File: src/rtl/mem_port_arbiter_pkg.sv
// Shared types and constants for the instruction/data memory port arbiter.
package mem_port_arbiter_pkg;

  // One transaction outstanding at a time; the busy state records who owns it.
  typedef enum logic [1:0] {
    IDLE    = 2'd0,
    BUSY_IF = 2'd1,
    BUSY_DM = 2'd2
  } arb_state_e;

  localparam logic [3:0] BE_WORD = 4'b1111;
  localparam logic [3:0] BE_NONE = 4'b0000;

  // Wide enough for a starvation limit of up to 15.
  localparam int unsigned STARVE_CTR_W = 4;

endpackage

File: src/rtl/mem_arb_starve_ctr.sv
// Starvation counter: counts data grants that went ahead while fetch was waiting
// and flags when fetch must be allowed through.
module mem_arb_starve_ctr
  import mem_port_arbiter_pkg::*;
#(
  parameter int unsigned Limit = 4
) (
  input  logic clk_i,
  input  logic rst_ni,
  input  logic data_gnt_i,
  input  logic fetch_req_i,
  input  logic fetch_gnt_i,
  output logic starved_o
);

  localparam logic [STARVE_CTR_W-1:0] LimitW = STARVE_CTR_W'(Limit);

  logic [STARVE_CTR_W-1:0] count_q, count_d;

  // Next count: clear on fetch grant, bump on a data grant that bypassed a waiting fetch.
  always_comb begin
    count_d = count_q;
    if (fetch_gnt_i) begin
      count_d = '0;
    end else if (data_gnt_i && fetch_req_i && (count_q < LimitW)) begin
      count_d = count_q + 1'b1;
    end
  end

  // Counter register.
  always_ff @(posedge clk_i or negedge rst_ni) begin
    if (!rst_ni) begin
      count_q <= '0;
    end else begin
      count_q <= count_d;
    end
  end

  assign starved_o = fetch_req_i && (count_q == LimitW);

endmodule

File: src/rtl/mem_port_arbiter.sv
// Arbitrates a fetch port and a load/store port onto one shared memory port with a
// single outstanding transaction. Data side has priority by default.
// Optional feature: define MEM_ARB_STARVE_GUARD_EN to let fetch win once data has
// been granted STARVE_LIMIT times in a row while fetch was waiting.
module mem_port_arbiter
  import mem_port_arbiter_pkg::*;
#(
  parameter int unsigned ADDR_W       = 32,
  parameter int unsigned DATA_W       = 32,
  parameter int unsigned STARVE_LIMIT = 4
) (
  input  logic              clk,
  input  logic              reset,

  input  logic              if_req,
  input  logic [ADDR_W-1:0] if_addr,
  output logic              if_gnt,
  output logic              if_rvalid,
  output logic [DATA_W-1:0] if_rdata,

  input  logic              dm_req,
  input  logic              dm_we,
  input  logic [3:0]        dm_be,
  input  logic [ADDR_W-1:0] dm_addr,
  input  logic [DATA_W-1:0] dm_wdata,
  output logic              dm_gnt,
  output logic              dm_rvalid,
  output logic [DATA_W-1:0] dm_rdata,

  output logic              mem_req,
  output logic              mem_we,
  output logic [3:0]        mem_be,
  output logic [ADDR_W-1:0] mem_addr,
  output logic [DATA_W-1:0] mem_wdata,
  input  logic              mem_rvalid,
  input  logic [DATA_W-1:0] mem_rdata,

  output logic              busy
);

  arb_state_e state_q;
  logic       idle;
  logic       fetch_starved;
  logic       fetch_wins;

  assign idle = (state_q == IDLE);
  assign busy = !idle;

`ifdef MEM_ARB_STARVE_GUARD_EN
  mem_arb_starve_ctr #(
    .Limit (STARVE_LIMIT)
  ) u_starve_ctr (
    .clk_i       (clk),
    .rst_ni      (reset),
    .data_gnt_i  (dm_gnt),
    .fetch_req_i (if_req),
    .fetch_gnt_i (if_gnt),
    .starved_o   (fetch_starved)
  );
`else
  logic unused_starve_limit;
  assign unused_starve_limit = ^STARVE_LIMIT;
  assign fetch_starved       = 1'b0;
`endif

  // Grant decision: only in IDLE, data first unless fetch has been starved.
  always_comb begin
    fetch_wins = if_req && (!dm_req || fetch_starved);
    if_gnt     = idle && fetch_wins;
    dm_gnt     = idle && dm_req && !fetch_wins;
  end

  // Drive the shared memory port from whichever side won this cycle.
  always_comb begin
    mem_req   = if_gnt || dm_gnt;
    mem_we    = 1'b0;
    mem_be    = BE_NONE;
    mem_addr  = '0;
    mem_wdata = '0;
    if (dm_gnt) begin
      mem_we    = dm_we;
      mem_be    = dm_be;
      mem_addr  = dm_addr;
      mem_wdata = dm_wdata;
    end else if (if_gnt) begin
      mem_be   = BE_WORD;
      mem_addr = if_addr;
    end
  end

  // Transaction FSM with registered response strobes and data.
  always_ff @(posedge clk or negedge reset) begin
    if (!reset) begin
      state_q   <= IDLE;
      if_rvalid <= 1'b0;
      dm_rvalid <= 1'b0;
      if_rdata  <= '0;
      dm_rdata  <= '0;
    end else begin
      if_rvalid <= 1'b0;
      dm_rvalid <= 1'b0;
      case (state_q)
        IDLE: begin
          // A completion seen here belongs to nobody and is dropped.
          if (dm_gnt) begin
            state_q <= BUSY_DM;
          end else if (if_gnt) begin
            state_q <= BUSY_IF;
          end
        end
        BUSY_IF: begin
          if (mem_rvalid) begin
            if_rvalid <= 1'b1;
            if_rdata  <= mem_rdata;
            state_q   <= IDLE;
          end
        end
        BUSY_DM: begin
          // Write acks also land here; the data is meaningless to the consumer.
          if (mem_rvalid) begin
            dm_rvalid <= 1'b1;
            dm_rdata  <= mem_rdata;
            state_q   <= IDLE;
          end
        end
        default: state_q <= IDLE;
      endcase
    end
  end

endmodule

File: config.mk
export PLATFORM = ihp-sg13g2
export DESIGN_NAME = mem_port_arbiter
export DESIGN_NICKNAME = d
export VERILOG_FILES = /design/src/rtl/mem_port_arbiter_pkg.sv /design/src/rtl/mem_arb_starve_ctr.sv /design/src/rtl/mem_port_arbiter.sv
export SDC_FILE = /design/constraint.sdc
export NUM_CORES = 1
export LEC_CHECK = 0
export BUFFER_PORTS_ARGS = -buffer_cell sg13g2_buf_2
export CORE_MARGIN = 20
export CORE_UTILIZATION = 45
export DETAILED_ROUTE_END_ITERATION = 10
export GPL_ROUTABILITY_DRIVEN = 0
export PLACE_DENSITY = 0.95
export SLEW_MARGIN = 10
export SYNTH_ARGS = -nofsm -noshare
export SYNTH_HDL_FRONTEND = slang
export SYNTH_HIERARCHICAL = 1
export SYNTH_SLANG_ARGS = --single-unit
File: constraint.sdc
create_clock -name clk -period 1.7 [get_ports clk]
set_input_delay 0.255 -clock clk [delete_from_list [all_inputs] [get_ports clk]]
set_output_delay 0.255 -clock clk [all_outputs]
set_load 0.02 [all_outputs]
# After elaboration in Yosys (flattened, before gate mapping)
# Index checks and enable logic that the tools add are counted.
# classes
addsub,0
mul,0
div_mod_pow,0
magnitude_cmp,0
n_eq_ne,4
n_shift,0
n_mux,13
bitwise,0
reduce_logical,13
# ops
op,n
$mux 32,3
$mux 4,2
$mux 2,3
$reduce_and 2->1,3
$logic_and 1x1->1,4
$mux 1,4
$pmux 2 s2,1
$logic_not 1->1,3
$ne 3x3->1 const B,1
$eq 2x1->1 const B,1
$eq 2x2->1 const B,1
$logic_not 2->1,1
$ne 2x1->1 const B,1
$reduce_or 2->1,1
$logic_or 1x1->1,1
# word_totals
register_bits,68
latchBits,0
ram_bits,0
romBits,0
memories,0

# Depth between registers and ports, before layout
# Gate-level depths: netlist of the first run.
# logic_depth
ltp_word,6
depth_mapped,5
depth_no_buf,3

# Worst setup path before layout of the first run
# OpenSTA, ideal clock, no wires.
# synth_timing
path_type,input port to output port
startpoint,input port if_req
endpoint,output port mem_addr[16]
arrival_ps,827
required_ps,1445
slack_ps,618
path_stages,5
path_buffers,2
cell_sequence,nor2b_1 > buf_2 > buf_2 > a22oi_1 > nor2_1
# synth_via
elab_chain_cells,4
word_cells_on_any_way,6
classes_between,2 x mux; 4 x reduce/logical
# synth_rtl
element,line,rtl
from (decl),mem_port_arbiter.sv:15,"input logic if_req,"
$logic_and 1x1->1 (*),mem_port_arbiter.sv:68,fetch_wins = if_req && (!dm_req || fetch_starved);
$logic_and 1x1->1 / $logic_not 1->1 (equally long branches),"mem_port_arbiter.sv:69, mem_port_arbiter.sv:70",
$mux 32 / $logic_and 1x1->1 (equally long branches),"mem_port_arbiter.sv:85, mem_port_arbiter.sv:70",
$mux 32 (*),mem_port_arbiter.sv:80,if (dm_gnt) begin
to (decl),mem_port_arbiter.sv:33,"output logic [ADDR_W-1:0] mem_addr,"
# Every way passes the cells marked *; elsewhere a longest branch is shown, timed or not.

# Final worst setup path of the first run
# layout_timing
startpoint,register state_q[0]
endpoint,output port mem_wdata[15]
# layout_via
elab_chain_cells,4
# layout_rtl
element,line,rtl
from (decl),mem_port_arbiter.sv:41,arb_state_e state_q;
from (signal assigned),mem_port_arbiter.sv:94,state_q <= IDLE;
from (signal assigned),mem_port_arbiter.sv:106,state_q <= BUSY_DM;
from (signal assigned),mem_port_arbiter.sv:108,state_q <= BUSY_IF;
$logic_not 2->1,mem_port_arbiter.sv:46,assign idle = (state_q == IDLE);
$logic_and 1x1->1 (2 in series),mem_port_arbiter.sv:70,dm_gnt = idle && dm_req && !fetch_wins;
$mux 32,mem_port_arbiter.sv:80,
to (decl),mem_port_arbiter.sv:34,"output logic [DATA_W-1:0] mem_wdata,"
# Every way passes these cells.

==> results of run 1 <==
-- repair_timing --
item                                    4_1_cts  5_1_grt
resized for setup                             0        7
setup buffers                                 0        4
endpoints found under the setup margin        0       26
hold endpoints to repair                      0        0
-- power breakdown --
| group | internal [mW] | total [mW] | switching (mW) |
|---|---|---|---|
| Combinational | 1.14 | 2.45 | 1.31 |
| Clock | 0.729 | 1.19 | 0.463 |
| Sequential | 3.20 | 3.47 | 0.267 |
| Total | 5.07 | 7.11 | 2.04 |
-- layer usage --
metal,GRT usage,wire length (µm),vias to the layer above
Metal3,0.177,8820,84
Metal2,0.290,10900,1580
Metal5,0,0,-
Metal4,0.00368,547,0
Metal1,-,-,1671
-- sequential cells by signal, indices dropped and copies added, names as in the netlist --
signal / count
dm_rdata: 32
if_rdata: 32
state_q: 2
dm_rvalid: 1
if_rvalid: 1
-- cells by family after synthesis --
group                  synth area share
AO/OA/AOI/OAI                    0.0701
buffers and inverters            0.0514
flip-flops                        0.569
multiplexers                      0.198
AND/OR/NAND/NOR                   0.112
-- final cells by class --
| type | instances | area (µm²) | share of cell area |
|---|---|---|---|
| clock buffer | 17 | 392 | 0.0437 |
| clock inverter | 12 | 65.3 | 0.00729 |
| inverter | 3 | 16.3 | 0.00182 |
| multi-input combinational | 182 | 2230 | 0.249 |
| sequential | 68 | 3330 | 0.372 |
| timing repair buffer | 327 | 2920 | 0.326 |
-- path summary, 6_finish.rpt --
kind,cells past startpoint,startpoint,end,slack [ps]
max in group asynchronous,3,reset,if_rdata[24],1030
min in group asynchronous,1,reset,dm_rdata[3],170
worst max register to register,5,state_q[1],dm_rdata[19],560
worst min-delay path,2,mem_rdata[21],if_rdata[21],130
worst max-delay path,6,state_q[0],mem_wdata[15],130
worst min register to register,1,state_q[1],state_q[0],310
-- cell usage after synthesis (all sizes together) --
| library cell | instances |
|---|---|
| mux2 | 64 |
| nand2 | 1 |
| a22oi | 32 |
| a21oi | 6 |
| dfrbpq | 68 |
| and2 | 33 |
| nand2b | 2 |
| o21ai | 1 |
| nand3b | 1 |
| nor2 | 39 |
| inv | 3 |
| buf | 23 |
| nor2b | 2 |
| or2 | 1 |
==> results.ini, run 1 <==
[sta]
maxSlewViolCount = 0
worstMarginPinSlew_ps = 237
relSlewSlack = 0.905
fin_ws_ps = 131
period_needed_ps = 1570
hold_violations = 0
holdWs_ps = 125
fmax_ghz = 0.637
finalClockSkew_ps = 6.29
rsz0062_at_grt = no
finalSetupViolations = 0
fin_crit_sh = 0.923
drv_fanout = 1
fin_setup_tns_ps = 0

[clocking]
cts-root-buf = buf_4
clk_path_buf_depth = 2
clkSlewWorstSetupHoldPaths_ps = 30
cts_tree = built
clk_latency_ps = 330
ctsHoldBuffers = 0
cts_sinks = 68
htreeDepth = 4
cts_buffers = 17

[route]
via_per_inst = 5.48
firstDrtPassIters = 4
routedWlPerCell_um = 33.2
drt_wl_total_mm = 20.2
drc_errors = 0
postRouteAntennaNets = 0
drtIter0Drc = 209
vias = 3335

[die]
core_um2 = 12500
taps = 0
start_util = 0.470
num_io_pins = 277
placementRows = 29
dieArea_um2 = 23800
die_width_um = 154
die-height_um = 154

[global_routing]
gr-total-overflow = 0
antenna_found_initial = 0
gr-usage-all-layers = 0.114
grt_pass1_vias = 3467
grt_max_degree = 17
grt_pass1_wl_mm = 29.0

[placement]
portBuffers = 276
place_inst = 576
hpwl_mm = 17.3
dp_slack_ps = 309
place_area_um2 = 8460

[cells_and_area]
finish.utilization = 0.718
design_area_um2 = 8960
mostFrequentLayoutCell = buf_2
fin_cells = 609
final_cell_mix = 286 x buf_2, 68 x dfrbpq_1, 64 x mux2_1, 39 x buf_1, 37 x nor2_1
drive_gt1_frac = 0.506
synthToLayoutAreaGrowth_pct = 52.9
num-fill-cells = 542
fin_nets = 737
diodes = 0

[worst_setup_path]
crit_chain = or2_2, nor2_2, buf_1, buf_2, and2_1, buf_2
cp_num_buf_inv = 3
crit_path_frequent_cell = buf_2
critPathLaunchType = register
cp.required_ps = 1440
cp_max_fo = 8
end_kind = primary output
cp.arrival_ps = 1310
crit_family = simple AND/OR/NAND/NOR gates
critPathSlowestCell = dfrbpq_1
critPathMaxStageDelay_ps = 220
setup.worst_path.class = reg2out

[synthesis]
synth_top_area_frac = 0.569
syn-num-nets = 414
seq_area_frac_synth = 0.569
synth_top_area_cell = dfrbpq_1
synth_area_um2 = 5860
ys_types = 17
syn_area_per_cell_um2 = 21.2
synth_area_leaders = dfrbpq_1 57%, mux2_1 20%, a22oi_1 5.9%, and2_1 5.1%, nor2_1 4.6%
syn_inst = 276
yosys_warnings = 3
ys_ff_latch = 68

[pwr]
power_mw = 7.11
vdd_drop_max_v = 0.00841
power.leakage_nw = 302
power.density_nw_per_um2 = 793

[worst_hold_path]
hold_class = in2reg

[outcome]
violations = fanout limit
outcome = finished with violations

[flow_run]
drv_cap = 0

Power figures use the tool's default switching activity.
==> inputs of run 2 (changes only) <==
Settings changed: REMOVE_ABC_BUFFERS set to 1.
==> run 2 against run 1 <==
  * The flow still finishes with violations (fanout limit)
  * Register-to-register slack got worse by 60 ps
  * Largest power group unchanged
  * Sequential share of layout area is 0.33 points higher
  * Clock power about the same
  * Via count rose by 4.5%
  * Highest routed layer unchanged
  * Power up 0.53%
  * Critical path type unchanged
  * Utilization fell by 0.64 points
==> results.ini, run 2 (synthesized netlist as in run 1, its figures left out) <==
[outcome]
outcome = finished with violations
violations = fanout limit

[cells_and_area]
num-fill-cells = 550  ; +1.5%
mostFrequentLayoutCell = buf_2
diodes = 0  ; unchanged
design_area_um2 = 8880  ; -0.89%
fin_cells = 604  ; -0.82%
synthToLayoutAreaGrowth_pct = 51.5
fin_nets = 732  ; -0.68%
largestRegisters = dm_rdata x32, if_rdata x32, state_q x2
final_cell_mix = 281 x buf_2, 68 x dfrbpq_1, 64 x mux2_1, 41 x buf_1, 37 x nor2_1
drive_gt1_frac = 0.497  ; -0.00906

[die]
die_width_um = 154  ; unchanged
placementRows = 29  ; unchanged
num_io_pins = 277  ; unchanged
taps = 0  ; unchanged
core_um2 = 12500  ; unchanged
start_util = 0.470  ; unchanged
die-height_um = 154  ; unchanged
dieArea_um2 = 23800  ; unchanged

[route]
vias = 3484  ; +4.5%
drtIter0Drc = 237  ; +13%
via_per_inst = 5.77  ; +5.3%
firstDrtPassIters = 4  ; unchanged
postRouteAntennaNets = 0  ; unchanged
drc_errors = 0  ; unchanged
routedWlPerCell_um = 35.6  ; +7.1%
drt_wl_total_mm = 21.5  ; +6.2%

[clocking]
cts_tree = built
cts_sinks = 68  ; unchanged
cts_buffers = 17  ; unchanged
ctsHoldBuffers = 0  ; unchanged
htreeDepth = 4  ; unchanged
clk_path_buf_depth = 2  ; unchanged
clk_latency_ps = 330  ; about the same
clkSlewWorstSetupHoldPaths_ps = 30  ; about the same
postCtsSetupBuffers = 0  ; unchanged
cts-root-buf = buf_4

[worst_setup_path]
r2r-start = state_q[0]
cp.required_ps = 1440  ; about the same
end_kind = primary output
cp-endpoint = mem_addr[17]
startpoint = state_q[0]
r2r-end = if_rdata[23]
reg2regPathDepth = 3  ; -2
cp_max_fo = 8  ; unchanged
critPathLaunchType = register
setup.worst_path.class = reg2out
cp.arrival_ps = 1360  ; +50 ps
regToRegSetupSlack_ps = 500  ; -60 ps

[sta]
hold_violations = 0  ; unchanged
rsz0062_at_grt = no
finalSetupViolations = 0  ; unchanged
maxSlewViolCount = 0  ; unchanged
drv_fanout = 1  ; unchanged
fmax_ghz = 0.620  ; -2.7%
worstMarginPinSlew_ps = 406  ; +168 ps
relSlewSlack = 0.838  ; -0.0672
holdWs_ps = 126  ; +0.200 ps
finalClockSkew_ps = 5.22  ; -1.07 ps
fin_setup_tns_ps = 0  ; unchanged
period_needed_ps = 1610  ; +43.6 ps
fin_crit_sh = 0.949  ; +0.0257

[placement]
portBuffers = 276  ; unchanged
place_inst = 575  ; -0.17%
hpwl_mm = 17.9  ; +3.5%
place_area_um2 = 8420  ; -0.51%

[worst_hold_path]
hold_class = in2reg
min_from = mem_rdata[12]

[pwr]
power_mw = 7.15  ; +0.53%
vdd_drop_max_v = 0.00829  ; -1.3%
power.density_nw_per_um2 = 805  ; +1.4%
power.leakage_nw = 304  ; +0.69%

[global_routing]
grt_max_degree = 17  ; unchanged
antenna_found_initial = 0  ; unchanged
gr-usage-all-layers = 0.121  ; +0.00663
grt_pass1_wl_mm = 30.3  ; +4.5%
grt_pass1_vias = 3467  ; unchanged
gr-total-overflow = 0  ; unchanged

[flow_run]
drv_cap = 0  ; unchanged

run 2: cell types whose count changed in the layout (fill, tap and decap cells not counted), sizes merged:
cell	previous run	this run
buf	344	339
run 2: per-stage QoR:
step,setup slack [ps],utilization
global route,8.43,0.712
CTS,0.509,0.712
floorplan,-11.8,-
finish,87.4,0.712
detailed placement,352,0.675
global placement,420,0.675
run 2: what timing repair did:
| action | CTS | global route |
|---|---|---|
| endpoints found under the hold margin | 0 | 0 |
| endpoints found under the setup margin | 0 | 22 |
| resized for setup | 0 | 3 |
run 2: cell type report:
| type | instances | area (µm²) | area share |
|---|---|---|---|
| inverter | 3 | 16.3 | 0.00184 |
| multi-input combinational | 182 | 2230 | 0.251 |
| clock inverter | 12 | 65.3 | 0.00736 |
| sequential | 68 | 3330 | 0.375 |
| clock buffer | 17 | 392 | 0.0441 |
| timing repair buffer | 322 | 2850 | 0.321 |
run 2: worst min-delay path by stage:
stage	slack [ps]	to	cells after the start
after CTS	110	dm_rdata[8]	2
final	130	dm_rdata[12]	2
after detailed placement	290	state_q[0]	1
after floorplan	260	state_q[0]	1
after global routing	100	dm_rdata[28]	2
after global placement	270	state_q[0]	1
run 2: report_power, final:
| part | internal, mW | switching (mW) |
|---|---|---|
| registers | 3.20 | 0.304 |
| clock network | 0.729 | 0.467 |
| logic | 1.10 | 1.34 |
| total | 5.04 | 2.11 |
run 2: metal layers:
| layer | vias to the layer above | share of wire | wire length (µm) | track usage |
|---|---|---|---|---|
| Metal1 | 1662 | - | - | - |
| Metal2 | 1674 | 0.47 | 10100 | 0.288 |
| Metal3 | 148 | 0.49 | 10500 | 0.202 |
| Metal4 | 0 | 0.041 | 883 | 0.00329 |
| Metal5 | - | 0 | 0 | 0 |
run 2: critical path, cell delays in order, from the launching register on:
cell and delay, ps:
dfrbpq_1 240, or2_1 160, buf_2 140, buf_2 130
buf_1 170, nor2_1 80, buf_2 110
